**src/rtl/audio_stream_buffer_if.sv**
```systemverilog
// Purpose : bundles the sample-in, key-in and codec-out signals of the audio buffer.
// Latency : none, wiring only.
// Backpressure: audio_ready from the codec stalls confirm_pass/pass_data_audio.
// Ports   : synced_sig/getdata (sample strobe), key_control/key_valid (scancodes),
//           audio_ready/pass_data_audio/confirm_pass (codec handshake),
//           playing/muted/drop_count (status).
interface audio_stream_buffer_if #(
  parameter int DATA_W = 16
);
  logic              synced_sig;
  logic [DATA_W-1:0] getdata;
  logic [7:0]        key_control;
  logic              key_valid;
  logic              audio_ready;
  logic [DATA_W-1:0] pass_data_audio;
  logic              confirm_pass;
  logic              playing;
  logic              muted;
  logic [7:0]        drop_count;

  // Source side: audio source, keyboard and codec as seen from outside the buffer.
  modport master (
    output synced_sig, getdata, key_control, key_valid, audio_ready,
    input  pass_data_audio, confirm_pass, playing, muted, drop_count
  );

  // Buffer side.
  modport slave (
    input  synced_sig, getdata, key_control, key_valid, audio_ready,
    output pass_data_audio, confirm_pass, playing, muted, drop_count
  );
endinterface

```
**src/rtl/audio_stream_buffer.sv**
```systemverilog
// Purpose : keyboard-controlled play/stop/mute buffer between audio source and codec.
// Latency : 2 cycles strobe-to-valid (FIFO write, then output register load).
// Backpressure: audio_ready low holds the output word; FIFO fills, then samples drop and are counted.
// Ports   : clock50, rstn (async active-low); bus (slave modport) carries sample input,
//           scancode input, codec valid/ready output and playing/muted/drop_count status.
module audio_stream_buffer #(
  parameter int          DATA_W    = 16,
  parameter int          DEPTH     = 4,
  parameter logic [7:0]  KEY_STOP  = 8'h23,
  parameter logic [7:0]  KEY_START = 8'h24,
  parameter logic [7:0]  KEY_MUTE  = 8'h3A
) (
  input  logic                  clock50,
  input  logic                  rstn,
  audio_stream_buffer_if.slave  bus
);

  localparam int AW = $clog2(DEPTH);

  typedef enum logic {STOPPED = 1'b0, PLAYING = 1'b1} state_t;

  state_t            state, state_nxt;
  logic [AW:0]       wr_ptr, rd_ptr;
  logic [DATA_W-1:0] mem [DEPTH];
  logic [DATA_W-1:0] out_data;
  logic              out_vld;
  logic              muted_q;
  logic [7:0]        drop_q;

  logic key_stop, key_start, key_mute;
  logic empty, full, pop, accept, push, drop;

  assign key_stop  = bus.key_valid && (bus.key_control == KEY_STOP);
  assign key_start = bus.key_valid && (bus.key_control == KEY_START);
  assign key_mute  = bus.key_valid && (bus.key_control == KEY_MUTE);

  // Extra pointer MSB distinguishes full from empty when the index bits match.
  assign empty = (wr_ptr == rd_ptr);
  assign full  = (wr_ptr[AW] != rd_ptr[AW]) && (wr_ptr[AW-1:0] == rd_ptr[AW-1:0]);

  // A stop flushes the FIFO, so nothing is popped from it on that edge; the word
  // already held in the output register is unaffected and finishes its handshake.
  assign pop    = !empty && !key_stop && (!out_vld || bus.audio_ready);

  // Sample sees the pre-key state, except a same-cycle stop discards it uncounted.
  assign accept = bus.synced_sig && (state == PLAYING) && !key_stop;
  assign push   = accept && (!full || pop);
  assign drop   = accept && !push;

  // State register.
  always_ff @(posedge clock50 or negedge rstn) begin
    if (!rstn) begin
      state <= STOPPED;
    end else begin
      state <= state_nxt;
    end
  end

  // Next-state decode.
  always_comb begin
    state_nxt = state;
    if (key_stop) begin
      state_nxt = STOPPED;
    end else if (key_start && (state == STOPPED)) begin
      state_nxt = PLAYING;
    end
  end

  // FIFO pointers; cleared together on a stop.
  always_ff @(posedge clock50 or negedge rstn) begin
    if (!rstn) begin
      wr_ptr <= '0;
      rd_ptr <= '0;
    end else if (key_stop) begin
      wr_ptr <= '0;
      rd_ptr <= '0;
    end else begin
      if (push) wr_ptr <= wr_ptr + {{AW{1'b0}}, 1'b1};
      if (pop)  rd_ptr <= rd_ptr + {{AW{1'b0}}, 1'b1};
    end
  end

  // Storage needs no reset: emptiness is defined by the pointers alone.
  always_ff @(posedge clock50) begin
    if (push) begin
      mem[wr_ptr[AW-1:0]] <= bus.getdata;
    end
  end

  // Output register. Mute is applied at load time so a presented word never changes,
  // and a muted word still consumes its slot to keep the codec cadence.
  always_ff @(posedge clock50 or negedge rstn) begin
    if (!rstn) begin
      out_data <= '0;
      out_vld  <= 1'b0;
    end else if (pop) begin
      out_data <= muted_q ? '0 : mem[rd_ptr[AW-1:0]];
      out_vld  <= 1'b1;
    end else if (bus.audio_ready) begin
      out_vld  <= 1'b0;
    end
  end

  // Mute flag toggles on each mute scancode, in either state.
  always_ff @(posedge clock50 or negedge rstn) begin
    if (!rstn) begin
      muted_q <= 1'b0;
    end else if (key_mute) begin
      muted_q <= ~muted_q;
    end
  end

  // Saturating drop counter.
  always_ff @(posedge clock50 or negedge rstn) begin
    if (!rstn) begin
      drop_q <= '0;
    end else if (drop && (drop_q != 8'hFF)) begin
      drop_q <= drop_q + 8'd1;
    end
  end

  assign bus.pass_data_audio = out_data;
  assign bus.confirm_pass    = out_vld;
  assign bus.playing         = (state == PLAYING);
  assign bus.muted           = muted_q;
  assign bus.drop_count      = drop_q;

endmodule

```
**src/flat_wrapper.sv**
```systemverilog
// flat-port wrapper written by rule: the top's interface ports become plain ports
module audio_stream_buffer_flat 
#(
  parameter int          DATA_W    = 16,
  parameter int          DEPTH     = 4,
  parameter logic [7:0]  KEY_STOP  = 8'h23,
  parameter logic [7:0]  KEY_START = 8'h24,
  parameter logic [7:0]  KEY_MUTE  = 8'h3A
)
  (clock50, rstn, bus_synced_sig, bus_getdata, bus_key_control, bus_key_valid, bus_audio_ready, bus_pass_data_audio, bus_confirm_pass, bus_playing, bus_muted, bus_drop_count);
  audio_stream_buffer_if #(.DATA_W(DATA_W)) bus_i ();
  input  logic clock50;
  input  logic rstn;
  input wire logic [$bits(bus_i.synced_sig)-1:0] bus_synced_sig;
  input wire logic [$bits(bus_i.getdata)-1:0] bus_getdata;
  input wire logic [$bits(bus_i.key_control)-1:0] bus_key_control;
  input wire logic [$bits(bus_i.key_valid)-1:0] bus_key_valid;
  input wire logic [$bits(bus_i.audio_ready)-1:0] bus_audio_ready;
  output wire logic [$bits(bus_i.pass_data_audio)-1:0] bus_pass_data_audio;
  output wire logic [$bits(bus_i.confirm_pass)-1:0] bus_confirm_pass;
  output wire logic [$bits(bus_i.playing)-1:0] bus_playing;
  output wire logic [$bits(bus_i.muted)-1:0] bus_muted;
  output wire logic [$bits(bus_i.drop_count)-1:0] bus_drop_count;
  assign bus_i.synced_sig = bus_synced_sig;
  assign bus_i.getdata = bus_getdata;
  assign bus_i.key_control = bus_key_control;
  assign bus_i.key_valid = bus_key_valid;
  assign bus_i.audio_ready = bus_audio_ready;
  assign bus_pass_data_audio = bus_i.pass_data_audio;
  assign bus_confirm_pass = bus_i.confirm_pass;
  assign bus_playing = bus_i.playing;
  assign bus_muted = bus_i.muted;
  assign bus_drop_count = bus_i.drop_count;
  audio_stream_buffer #(.DATA_W(DATA_W), .DEPTH(DEPTH), .KEY_STOP(KEY_STOP), .KEY_START(KEY_START), .KEY_MUTE(KEY_MUTE)) u_core (.clock50(clock50), .rstn(rstn), .bus(bus_i));
endmodule
```
**config.mk**
```make
export PLATFORM = ihp-sg13g2
export DESIGN_NAME = audio_stream_buffer_flat
export DESIGN_NICKNAME = d
export VERILOG_FILES = /design/src/rtl/audio_stream_buffer_if.sv /design/src/rtl/audio_stream_buffer.sv /design/src/flat_wrapper.sv
export SDC_FILE = /design/constraint.sdc
export NUM_CORES = 1
export LEC_CHECK = 0
export BUFFER_PORTS_ARGS = -buffer_cell sg13g2_buf_2
export CORE_MARGIN = 24
export CORE_UTILIZATION = 45
export DETAILED_ROUTE_END_ITERATION = 7
export PLACE_DENSITY = 0.76
export SYNTH_ARGS = -nofsm -noshare
export SYNTH_HDL_FRONTEND = slang
export SYNTH_SLANG_ARGS = --single-unit
export TNS_END_PERCENT = 5
```
**constraint.sdc**
```tcl
create_clock -name clock50 -period 2.1 [get_ports clock50]
set_input_delay 0.42 -clock clock50 [delete_from_list [all_inputs] [get_ports clock50]]
set_output_delay 0.42 -clock clock50 [all_outputs]
set_load 0.05 [all_outputs]
```
**ihp-sg13g2_excerpts/config.mk**
```make
# Some lines of ihp-sg13g2/config.mk
# A value set with ?= is a default, which the design's own settings replace.
export DONT_USE_CELLS += \
sg13g2_lgcp_1 \
sg13g2_sighold \
sg13g2_slgcp_1 \
sg13g2_dfrbp_2
export MIN_ROUTING_LAYER    ?= Metal2
export MAX_ROUTING_LAYER    ?= Metal5
```
**ihp-sg13g2_excerpts/tech.lef**
```lef
# Some lines of ihp-sg13g2/lef/sg13g2_tech.lef
LAYER Metal2
  TYPE ROUTING ;
  DIRECTION VERTICAL ;
  PITCH 0.48 ;
  WIDTH 0.20 ;
END Metal2
LAYER Metal3
  TYPE ROUTING ;
  DIRECTION HORIZONTAL ;
  PITCH 0.42 ;
  WIDTH 0.20 ;
END Metal3
LAYER Metal4
  TYPE ROUTING ;
  DIRECTION VERTICAL ;
  PITCH 0.48 ;
  WIDTH 0.20 ;
END Metal4
LAYER Metal5
  TYPE ROUTING ;
  DIRECTION HORIZONTAL ;
  PITCH 0.42 ;
  WIDTH 0.20 ;
END Metal5
# Some lines of ihp-sg13g2/lef/sg13g2_stdcell.lef
SITE CoreSite
  CLASS CORE ;
  SIZE 0.48 BY 3.78 ;
END CoreSite
```
**ihp-sg13g2_excerpts/setRC.tcl**
```tcl
# Some lines of ihp-sg13g2/setRC.tcl
# Resistance in kohm and capacitance in pF, per um of wire. Final timing uses extracted values instead.
set_layer_rc -layer Metal2 -resistance 2.53519E-03 -capacitance 1.69121E-04
set_layer_rc -layer Metal3 -resistance 1.54329E-03 -capacitance 1.82832E-04
set_layer_rc -layer Metal4 -resistance 6.31424E-04 -capacitance 1.66454E-04
set_layer_rc -layer Metal5 -resistance 6.84051E-04 -capacitance 8.57431E-05
set_wire_rc -signal -resistance 2.07259E-03 -capacitance 1.73072E-04
set_wire_rc -clock -resistance 2.48603E-03 -capacitance 1.44812E-04
```
**ihp-sg13g2_excerpts/cells.lib**
```liberty
/* An excerpt, not the whole library; the values are those that the flow read. It holds, for a
   selection of cell families, the type with the most total area after synthesis of run 1. Some
   cells of the worst setup path after layout of run 1 are included. Delay tables are given for some
   arcs of that path. Where several tables fit an arc's edges, the slowest sets its delay; tables
   that set no delay on this path are left out. Everything else is left out. */
/* ihp-sg13g2/lib/sg13g2_stdcell_typ_1p20V_25C.lib */
library (sg13g2_stdcell_typ_1p20V_25C) {
  delay_model : table_lookup;
  capacitive_load_unit (1,pf);
  leakage_power_unit : "1pW";
  time_unit : "1ns";
  voltage_unit : "1V";
  nom_temperature : 25;
  nom_voltage : 1.2;
  operating_conditions (sg13g2_stdcell_typ_1p20V_25C) {
    process : 1;
    temperature : 25;
    voltage : 1.2;
  }
  lu_table_template (TIMING_DELAY_7x7ds1) {
    variable_1 : input_net_transition;
    variable_2 : total_output_net_capacitance;
  }
  cell (sg13g2_buf_8) {
    area : 23.5872;
    cell_leakage_power : 692.69;
    pin (X) {
      direction : "output";
      function : "A";
    }
    pin (A) {
      direction : "input";
      capacitance : 0.00856578;
    }
  }
  cell (sg13g2_dfrbpq_1) {
    area : 48.9888;
    cell_leakage_power : 510.516;
    pin (Q) {
      direction : "output";
      function : "IQ";
    }
    pin (CLK) {
      direction : "input";
      capacitance : 0.00276968;
    }
    pin (D) {
      direction : "input";
      capacitance : 0.00141962;
    }
    pin (RESET_B) {
      direction : "input";
      capacitance : 0.00508666;
    }
    ff (IQ,IQN) {
      clear : "RESET_B'";
      clocked_on : "CLK";
      next_state : "D";
    }
  }
  cell (sg13g2_mux2_1) {
    area : 18.144;
    cell_leakage_power : 246.339;
    pin (X) {
      direction : "output";
      function : "(!S*A0)+(S*A1)";
      timing () {
        related_pin : "S";
        timing_sense : negative_unate;
        timing_type : combinational;
        when : "(A0 * !A1)";
        cell_fall (TIMING_DELAY_7x7ds1) {
          index_1 ("0.0186, 0.0966, 0.174, 0.3294, 0.6408, 1.263, 2.5074");
          index_2 ("0.001, 0.0234, 0.039, 0.0648, 0.108, 0.18, 0.3");
          values ( \
            "0.138607, 0.204684, 0.240811, 0.299048, 0.395457, 0.555442, 0.821987", \
            "0.171992, 0.237997, 0.274246, 0.332492, 0.428918, 0.58914, 0.855724", \
            "0.193266, 0.259153, 0.295551, 0.353757, 0.450214, 0.610351, 0.876965", \
            "0.223782, 0.289763, 0.326061, 0.384371, 0.480781, 0.640974, 0.90745", \
            "0.268417, 0.334422, 0.370815, 0.429111, 0.525507, 0.685743, 0.952196", \
            "0.330238, 0.396961, 0.433315, 0.491585, 0.588106, 0.748273, 1.01484", \
            "0.412935, 0.481315, 0.517845, 0.576458, 0.672935, 0.833431, 1.0999" \
          );
        }
      }
    }
    pin (A0) {
      direction : "input";
      capacitance : 0.00278055;
    }
    pin (A1) {
      direction : "input";
      capacitance : 0.00288461;
    }
    pin (S) {
      direction : "input";
      capacitance : 0.00505031;
    }
  }
  cell (sg13g2_nor2b_1) {
    area : 9.072;
    cell_leakage_power : 130.258;
    pin (Y) {
      direction : "output";
      function : "!(A+!B_N)";
    }
    pin (A) {
      direction : "input";
      capacitance : 0.00292348;
    }
    pin (B_N) {
      direction : "input";
      capacitance : 0.00226593;
    }
  }
  cell (sg13g2_nor4_2) {
    area : 21.7728;
    pin (Y) {
      direction : "output";
      function : "!(A+B+C+D)";
      timing () {
        related_pin : "D";
        timing_sense : negative_unate;
        timing_type : combinational;
        cell_rise (TIMING_DELAY_7x7ds1) {
          index_1 ("0.0186, 0.0966, 0.174, 0.3294, 0.6408, 1.263, 2.5074");
          index_2 ("0.001, 0.0468, 0.078, 0.1296, 0.216, 0.36, 0.6");
          values ( \
            "0.0622659, 0.339914, 0.524625, 0.829638, 1.33947, 2.18925, 3.60652", \
            "0.0865372, 0.365531, 0.550956, 0.856861, 1.36738, 2.21835, 3.6346", \
            "0.10441, 0.392836, 0.578081, 0.88404, 1.39485, 2.24543, 3.66182", \
            "0.129409, 0.45039, 0.636735, 0.941819, 1.453, 2.30386, 3.72115", \
            "0.166101, 0.55329, 0.753328, 1.06395, 1.57442, 2.42375, 3.84058", \
            "0.220015, 0.705173, 0.942359, 1.28658, 1.81679, 2.66525, 4.07752", \
            "0.301002, 0.919793, 1.21571, 1.63282, 2.23821, 3.14494, 4.57077" \
          );
        }
      }
    }
    pin (A) {
      direction : "input";
      capacitance : 0.00575888;
    }
    pin (B) {
      direction : "input";
      capacitance : 0.00571716;
    }
    pin (C) {
      direction : "input";
      capacitance : 0.00567206;
    }
    pin (D) {
      direction : "input";
      capacitance : 0.00553397;
    }
  }
  cell (sg13g2_xor2_1) {
    area : 14.5152;
    cell_leakage_power : 184.817;
    pin (X) {
      direction : "output";
      function : "(A^B)";
      timing () {
        related_pin : "A";
        timing_sense : non_unate;
        timing_type : combinational;
        cell_fall (TIMING_DELAY_7x7ds1) {
          index_1 ("0.0186, 0.0966, 0.174, 0.3294, 0.6408, 1.263, 2.5074");
          index_2 ("0.001, 0.0234, 0.039, 0.0648, 0.108, 0.18, 0.3");
          values ( \
            "0.0442517, 0.138955, 0.203047, 0.308516, 0.485117, 0.778595, 1.26784", \
            "0.0733045, 0.176361, 0.240873, 0.346497, 0.523016, 0.817126, 1.30596", \
            "0.0923282, 0.208669, 0.275815, 0.382617, 0.559262, 0.853101, 1.34247", \
            "0.118799, 0.262004, 0.336922, 0.450603, 0.630615, 0.925128, 1.41487", \
            "0.154681, 0.345618, 0.437192, 0.567401, 0.763574, 1.06858, 1.56023", \
            "0.201595, 0.469382, 0.588273, 0.752501, 0.985054, 1.32551, 1.84362", \
            "0.266213, 0.638315, 0.806683, 1.02747, 1.32559, 1.73985, 2.33339" \
          );
        }
      }
    }
    pin (A) {
      direction : "input";
      capacitance : 0.00574527;
    }
    pin (B) {
      direction : "input";
      capacitance : 0.00513561;
    }
  }
}
```
## After elaboration in Yosys (flattened, before gate mapping)

Memories as Yosys holds them, arrays and structs flattened.
Index checks and enable logic that the tools add are counted.

| word-level totals | value |
|---|---|
| flip-flop bits (word level) | 33 |
| bits in writable memories | 64 |
| bits of input ports | 29 |
| output and inout bits | 27 |
| word-level logic and storage cells | 54 |
| memories kept | 1 |

| operators by class | value |
|---|---|
| $add $sub $neg | 3 |
| equal/unequal tests | 7 |
| multiplexer cells | 11 |
| bitwise gates (word level) | 2 |
| reductions and logical operators | 23 |

Memory list:

| memory | depth | width | rd ports | clocked after Yosys merged registers in | wr ports | RTL line | RTL |
|---|---|---|---|---|---|---|---|
| u_core.mem | 4 | 16 | 1 | 0 | 1 | audio_stream_buffer.sv:24 | `logic [DATA_W-1:0] mem [DEPTH];` |

Operator list:

| cell | count |
|---|---|
| $eq 8x6->1 const B | 3 |
| $mux 16 | 1 |
| $logic_and 1x1->1 | 12 |
| $mux 3 | 4 |
| $add 8x1->8 const B | 1 |
| $ne 8x8->1 const B | 1 |
| $reduce_bool 2->1 | 4 |
| $add 3x1->3 const B | 2 |
| $mux 1 | 6 |
| $logic_not 1->1 | 5 |
| $eq 3x3->1 | 1 |
| $eq 2x2->1 | 1 |
| $logic_or 1x1->1 | 2 |
| $not 1->1 | 2 |
| $ne 1x1->1 | 1 |

## Logic depth before layout (Yosys ltp)

Gate-level depths: netlist of run 1.

| logic depth | value |
|---|---|
| word-level depth | 10 |
| gate-level depth with buffers | 8 |
| gate-level depth less buffers | 5 |

## Least setup slack after synthesis of run 1

No wires, ideal clock.

| timing | value |
|---|---|
| path kind | input -> register |
| start | input bus_key_valid |
| end | register u_core.out_data[10], in the netlist u_core.bus.pass_data_audio[10] |
| library setup time | 0.123 ns |
| arrival time | 1.307 ns |
| data required time | 1.977 ns |
| slack | 0.669 ns |
| cell stages on the path | 8 |
| path buffers | 3 |
| cell sequence | nand2_1 nor3_2 and4_1 buf_2 or3_1 buf_4 buf_8 mux2_1 |

| on the way | value |
|---|---|
| cells in the longest elaborated chain, start to end | 4 |

RTL lines:

| what | RTL line | RTL |
|---|---|---|
| start: declaration | flat_wrapper.sv:17 | `input wire logic [$bits(bus_i.key_valid)-1:0] bus_key_valid;` |
| $logic_and 1x1->1 | audio_stream_buffer.sv:33 | `assign key_stop = bus.key_valid && (bus.key_control == KEY_STOP);` |
| $logic_not 1->1 | audio_stream_buffer.sv:43 | `assign pop = !empty && !key_stop && (!out_vld \|\| bus.audio_ready);` |
| $logic_and 1x1->1 (2 in a row) | audio_stream_buffer.sv:43 |  |
| end signal: assignment | audio_stream_buffer.sv:97 | `out_data <= muted_q ? '0 : mem[rd_ptr[AW-1:0]];` |
| end: declaration | audio_stream_buffer.sv:25 | `logic [DATA_W-1:0] out_data;` |

Every way passes these cells.
A chain may end at the register's enable or synchronous reset.

## Worst setup path after layout of run 1

| timing | value |
|---|---|
| start | register u_core.rd_ptr[1] |
| end | register u_core.drop_q[6], in the netlist u_core.bus.drop_count[6] |

| on the way | value |
|---|---|
| cells in the longest elaborated chain, start to end | 9 |
| elaborated cells on any way between the ends | 12 |
| classes of those cells | eq/ne (2); reduce/logical (10) |

RTL lines:

| what | RTL line | RTL |
|---|---|---|
| start: declaration | audio_stream_buffer.sv:23 | `logic [AW:0] wr_ptr, rd_ptr;` |
| start signal: assignment | audio_stream_buffer.sv:79 | `if (pop) rd_ptr <= rd_ptr + {{AW{1'b0}}, 1'b1};` |
| $eq 3x3->1 | audio_stream_buffer.sv:38 | `assign empty = (wr_ptr == rd_ptr);` |
| $logic_not 1->1 | audio_stream_buffer.sv:43 |  |
| $logic_and 1x1->1 (2 in a row) | audio_stream_buffer.sv:43 |  |
| $logic_or 1x1->1 (*) | audio_stream_buffer.sv:47 | `assign push = accept && (!full \|\| pop);` |
| $logic_and 1x1->1 (*) | audio_stream_buffer.sv:47 |  |
| $logic_not 1->1 (*) | audio_stream_buffer.sv:48 | `assign drop = accept && !push;` |
| $logic_and 1x1->1 (*) | audio_stream_buffer.sv:48 |  |
| $logic_and 1x1->1 (*) | audio_stream_buffer.sv:117 | `end else if (drop && (drop_q != 8'hFF)) begin` |
| end signal: assignment | audio_stream_buffer.sv:118 | `drop_q <= drop_q + 8'd1;` |
| end: declaration | audio_stream_buffer.sv:28 | `logic [7:0] drop_q;` |

Mark *: on every way between the ends. The rest lies on a longest branch, timed or not.

## The excerpt's cells in the synthesized netlist of run 1

Cells by type:

| cell type | count | area (um^2) |
|---|---|---|
| dfrbpq_1 | 97 | 4751.9 |
| mux2_1 | 85 | 1542.2 |
| nor2b_1 | 19 | 172.4 |
| buf_8 | 7 | 165.1 |
| xor2_1 | 7 | 101.6 |
| nor4_2 | 3 | 65.3 |
| other types (24) | 91 | 1397.1 |
| all cells | 309 | 8195.6 |

## Cell delays on the worst setup path of the routed design of run 1

With extracted wires. A load is pins plus wire; the timer also models wire resistance, so a delay can differ from the table's value at that load.

| launch | value |
|---|---|
| path kind | register -> register |
| clock arrival at the launching flip-flop | 0.3312 ns |

Arc by arc:

| cell type | timing arc | edge in and out | input wire delay (ns) | input transition (ns) | load (pF) | arc delay (ns) |
|---|---|---|---|---|---|---|
| dfrbpq_1 | CLK->Q | rise->rise | 0.0000 | 0.0343 | 0.0510 | 0.3053 |
| xor2_1 | A->X | rise->fall | 0.0002 | 0.2110 | 0.0105 | 0.1504 |
| nor4_2 | B->Y | fall->rise | 0.0001 | 0.0978 | 0.0248 | 0.2754 |
| nand3_1 | C->Y | rise->fall | 0.0001 | 0.2611 | 0.0338 | 0.3406 |
| nor4_2 | D->Y | fall->rise | 0.0006 | 0.3049 | 0.0115 | 0.1980 |
| mux2_1 | S->X | rise->fall | 0.0002 | 0.1847 | 0.0023 | 0.1992 |

| at the end point | value |
|---|---|
| arrival time | 1.8014 ns |
| data required time | 2.3212 ns |
| slack | 0.5197 ns |

==> results.yml, run 1 <==
route:
  drt_first_pass_iters: 4
  wire_per_inst_um: 27.7
  ant_nets: 0
  dr.first_iter.drc_count: 96
  via_per_inst: 5.74
  drt_drc_violations_left: 0
  wirelength_mm: 12.9
  vias: 2668
floorplan:
  core-area_sq_um: 17800
  fp.dieW_um: 183
  well_tap_count: 0
  die_h_um: 183
  die-area_sq_um: 33500
  ios: 56
  rows: 35
  floorplan.initialDensity_pct: 45.9
final_layout:
  drive_above_1_share_pct: 17.6
  syn2layout_area_growth_pct: 15.5
  antenna_cells_inserted: 0
  nets: 481
power_and_ir_drop:
  internal-power_w: 0.00566
  switching_power_w: 0.00178
  clockPowerShare_pct: 14.1
  p_leak_nw: 587
  switching_share_pct: 23.9
  power_density_nw_per_um2: 786
  pwr-share-seq_pct: 54.6
  peakVddDrop_uv: 9780
  pwr-share-comb_pct: 31.3
clock_network:
  cts_hold_buf: 0
  clk_pin_slew_worst_paths_ns: 0.04
  clk_path_buf_depth: 2
  root_buffer: "buf_4"
  numCtsBuffers: 17
  clock_sinks: 97
  cts_setup_buffers: 0
  post_cts_resized: 0
  cts_max_level: 4
  cts_tree: "built"
  clock_latency_ns: 0.34
sta:
  drv_fanout: 1
  slew_viol_final: 0
  fin_setup_tns_ns: 0
  finalHoldViolCount: 0
  setup_viol_count_final: 0
  tightest_slew_ns: 0.359
  fin_skew_ns: 0.00501
  clock.fmax_mhz: 633
  timing.final.crit_share_pct: 75.3
  slew_headroom_pct: 85.7
  rsz0062_at_grt: "false"
  layout_setup_ws_ns: 0.520
  layout_min_cycle_time_ns: 1.58
setup_path:
  worst_setup_path_start_kind: "flop"
  r2r-start: "u_core.rd_ptr[1]"
  cpMostUsedCell: "nor4_2"
  max_stage_delay_ns: 0.34
  rrSetupSlack_ns: 0.52
  r2r-end: "u_core.bus.drop_count[6]"
  cp.required_ns: 2.32
  path_max_fanout: 8
  rr_worst_depth: 5
  path_class: "flop to flop"
  crit_start: "u_core.rd_ptr[1]"
  critPathArrivalTime_ns: 1.80
  crit_chain: "xor2_1 > nor4_2 > nand3_1 > nor4_2 > mux2_1"
  slowest_stage: "nand3_1"
  crit_path_end_kind: "flop"
synthesis:
  ys_types: 30
  syn-cell-area_sq_um: 8200
  seq_area_frac_synth_pct: 58.0
  synth_flop_cell: "dfrbpq_1"
  synthCells: 309
  ys_warn_count: 1
  syn_avg_cell_area_sq_um: 26.5
  synth_seq_cells: 97
global_routing:
  overflow: 0
  grt_use_total_pct: 5.39
  grt_pass1_wl_mm: 20.2
  grt_max_degree: 17
  grt_pass1_vias: 2919
  antenna_found_initial: 0
hold_path:
  whs_endpoint: "u_core.bus.playing"
  hold_start: "bus_key_control[1]"
  hold_path_depth: 2
  hold_path.class: "primary input to flop"
place:
  dp_slack_ns: 0.358
  place.gp.congestion: 0.494
  dpl.hpwl_mm: 10.0
  port_buffers: 55
run:
  max_cap_violations: 0
outcome:
  violations: "fanout limit"
  status: "finished with violations"
==> worst max-delay path: cells and delay by family (launching register included) <==
kind,cells,cell delay [ns]
XOR/XNOR,1,0.15
flip-flops,1,0.31
multiplexers,1,0.20
AND/OR/NAND/NOR,3,0.82
==> worst max path at each step <==
stage	end	slack, ns	cells after the start
global route	u_core.bus.drop_count[6]	0.37	5
finish	u_core.bus.drop_count[6]	0.52	5
global placement	u_core.mem[0][0]	0.37	7
detailed placement	u_core.mem[2][9]	0.36	7
CTS	u_core.bus.drop_count[6]	0.54	5
floorplan	u_core.bus.pass_data_audio[10]	0.67	8
==> Yosys cell counts, types with 2 or more instances <==
master	instances	area (sq um)
mux4_1	16	610
nor3_1	8	72.6
nor3_2	2	32.7
nand4_1	6	65.3
buf_8	7	165
mux2_1	85	1540
buf_2	3	27.2
buf_4	2	29.0
dfrbpq_1	97	4750
buf_1	4	29.0
nor4_2	3	65.3
nand2b_1	2	18.1
inv_1	5	27.2
xor2_1	7	102
nor2b_1	19	172
nand3_1	5	45.4
nor2_1	8	58.1
or3_1	2	25.4
nand2_1	10	72.6
buf_16	2	90.7
xnor2_1	6	87.1
o21ai_1	2	18.1
==> sequential cells by signal (all words and copies together) (netlist names) <==
name and flops:
u_core.bus.confirm_pass 1, u_core.bus.drop_count 8, u_core.mem 64, u_core.bus.pass_data_audio 16
u_core.wr_ptr 3, u_core.bus.muted 1, u_core.rd_ptr 3, u_core.bus.playing 1
==> routing by layer <==
layer	GRT usage, %	wire length (um)
Metal5	0	6
Metal2	14.3	7520
Metal3	8.02	5270
Metal4	0	107
==> stage by stage <==
stage | hold WS [ns] | cells | area (sq um) | utilization (%) | total power [W]
floorplan | 0.299 | 372 | 8650 | - | 0.00604
global placement | 0.292 | 433 | 8990 | 50.4 | 0.00639
detailed placement | 0.299 | 433 | 8990 | 50.4 | 0.00645
CTS | 0.212 | 465 | 9460 | 53.0 | 0.00751
global route | 0.192 | 465 | 9460 | 53.0 | 0.00780
finish | 0.229 | 465 | 9460 | 53.0 | 0.00744
==> cells by family after synthesis <==
| logic type | count (synthesis) | synth area share (%) |
|---|---|---|
| other cells | 1 | 0.0886 |
| flops | 97 | 58.0 |
| xor+xnor | 13 | 2.30 |
| mux | 101 | 26.3 |
| compound gates | 4 | 0.487 |
| buf+inv | 23 | 4.49 |
| simple gates | 70 | 8.39 |
==> layout make-up <==
type / count / area [sq um]
clock buffer: 17 / 392
multi-input combinational: 188 / 3070
inverter: 5 / 27.2
timing repair buffer: 79 / 679
fill: 929 / 8380
clock inverter: 15 / 81.6
sequential: 97 / 4750
tie: 64 / 464
==> layout by cell type, fill, tap and decap left out, drive strengths merged, types with 2 or more instances in the layout <==
cell / count
xor2: 7
mux4: 16
nand2: 11
nor3: 10
dfrbpq: 97
nand3: 5
inv: 20
nor2b: 19
tiehi: 64
nor2: 9
nand4: 6
or3: 2
mux2: 85
nor4: 4
xnor2: 6
o21ai: 2
buf: 96
nand2b: 2
==> power groups by stage <==
stage               clock network [W]  registers (W)  logic [W]
floorplan                           0        0.00427    0.00177
finish                        0.00105        0.00406    0.00233
global placement                    0        0.00408    0.00231
detailed placement                  0        0.00410    0.00235
global route                  0.00115        0.00414    0.00251
CTS                           0.00108        0.00407    0.00236
Power figures use the tool's default switching activity.
==> run 2, diff against run 1 <==
- clock period: 2.1 -> 1.65 ns (I/O delays scaled with it)
==> results.yml, run 2 (synthesis gave the netlist of run 1 again) <==
outcome:
  status: "finished with violations"
  violations: "fanout limit"
clock_network:
  post_cts_resized: 0
  clk_pin_slew_worst_paths_ns: 0.04
  root_buffer: "buf_4"
  cts_setup_buffers: 0
  cts_max_level: 4
  clk_path_buf_depth: 2
  cts_hold_buf: 0
  clock_sinks: 97
  cts_tree: "built"
  clock_latency_ns: 0.33
  numCtsBuffers: 17
sta:
  layout_min_cycle_time_ns: 1.43
  finalHoldViolCount: 0
  fin_setup_tns_ns: 0
  timing.final.crit_share_pct: 86.5
  slew_headroom_pct: 87.7
  clock.fmax_mhz: 701
  slew_viol_final: 0
  drv_fanout: 1
  fin_skew_ns: 0.00217
  setup_viol_count_final: 0
  rsz0062_at_grt: "false"
  tightest_slew_ns: 0.309
  fin_hold_ws_ns: 0.139
global_routing:
  overflow: 0
  grt_pass1_wl_mm: 20.5
  grt_pass1_vias: 2956
  antenna_found_initial: 0
  grt_use_total_pct: 5.46
  grt_max_degree: 17
final_layout:
  drive_above_1_share_pct: 18.4
  antenna_cells_inserted: 0
  seqCellArea_sq_um: 4750
  multi_input_area_sq_um: 3070
  syn2layout_area_growth_pct: 16.6
  fin_util_pct: 53.5
  layout_commonest_cell: "dfrbpq_1"
  final_area_sq_um: 9550
  final_cell_mix: "dfrbpq_1, mux2_1, tiehi, buf_2, buf_1"
  fillCellCount: 946
  largest_reg_flops: 64
  nets: 488
route:
  drt_drc_violations_left: 0
  dr.first_iter.drc_count: 153
  vias: 2730
  wirelength_mm: 13.3
  ant_nets: 0
  wire_per_inst_um: 28.3
  via_per_inst: 5.78
  drt_first_pass_iters: 4
setup_path:
  slowest_stage: "nor4_2"
  max_stage_delay_ns: 0.29
  crit_chain: "xor2_1 > nor4_2 > nor2_2 > nand4_1 > buf_1 > mux2_1"
  path_class: "flop to flop"
  critPathArrivalTime_ns: 1.65
  worst_setup_path_start_kind: "flop"
  path_max_fanout: 6
  rrSetupSlack_ns: 0.22
  cp.required_ns: 1.87
  crit_path_end_kind: "flop"
floorplan:
  core-area_sq_um: 17800
  die-area_sq_um: 33500
  die_h_um: 183
  rows: 35
  floorplan.initialDensity_pct: 45.9
  well_tap_count: 0
  ios: 56
  fp.dieW_um: 183
power_and_ir_drop:
  peakVddDrop_uv: 5370
  power_density_nw_per_um2: 1000
  p_leak_nw: 578
place:
  dpl_cell_area_sq_um: 9080
  dpl.hpwl_mm: 10.5
  port_buffers: 55
  place.gp.congestion: 0.495
hold_path:
  hold_path.class: "primary input to flop"
run:
  max_cap_violations: 0
run 2: critical path: cells and delay by family, from the launching register on:
| kind | cells | cell delay [ns] |
|---|---|---|
| simple gates | 3 | 0.54 |
| flops | 1 | 0.24 |
| buf+inv | 1 | 0.21 |
| mux | 1 | 0.20 |
| xor+xnor | 1 | 0.12 |
run 2: layout make-up:
type	count	share of cell area, %
inverters	5	0.285
flip-flops and latches	97	49.7
clock inverters	15	0.855
repair buffers	86	8.03
tie cells	64	4.86
multi-input cells	188	32.1
clock buffers	17	4.10
run 2: worst paths after layout:
path | startpoint | to | cells past startpoint
setup / recovery | u_core.wr_ptr[0] | u_core.mem[2][1] | 6
hold / removal | bus_key_control[1] | u_core.bus.playing | 2
setup reg to reg | u_core.wr_ptr[0] | u_core.mem[2][1] | 6
hold reg to reg | u_core.bus.drop_count[7] | u_core.bus.drop_count[7] | 1
max in group asynchronous | rstn | u_core.bus.pass_data_audio[8] | 2
min in group asynchronous | rstn | u_core.rd_ptr[2] | 1
run 2: per-layer routing:
metal	GRT usage [%]	wire, um	vias up	part of all wire, %
Metal2	14.0	7460	1232	56
Metal3	8.48	5630	39	42
Metal1	-	-	1459	-
Metal4	0	239	0	1.8
Metal5	0	0	-	0
run 2: power by group:
part	internal, W	total [W]	switching (W)
registers	0.00473	0.00514	0.000409
clock network	0.000759	0.00135	0.000590
logic	0.00175	0.00308	0.00132
run 2: metrics by stage:
stage | setup WS, ns | total power, W | cells
floorplan | 0.309 | 0.00768 | 372
global placement | 0.136 | 0.00819 | 440
detailed placement | 0.0567 | 0.00828 | 440
CTS | 0.215 | 0.00964 | 472
global route | 0.113 | 0.0100 | 472
finish | 0.223 | 0.00957 | 472
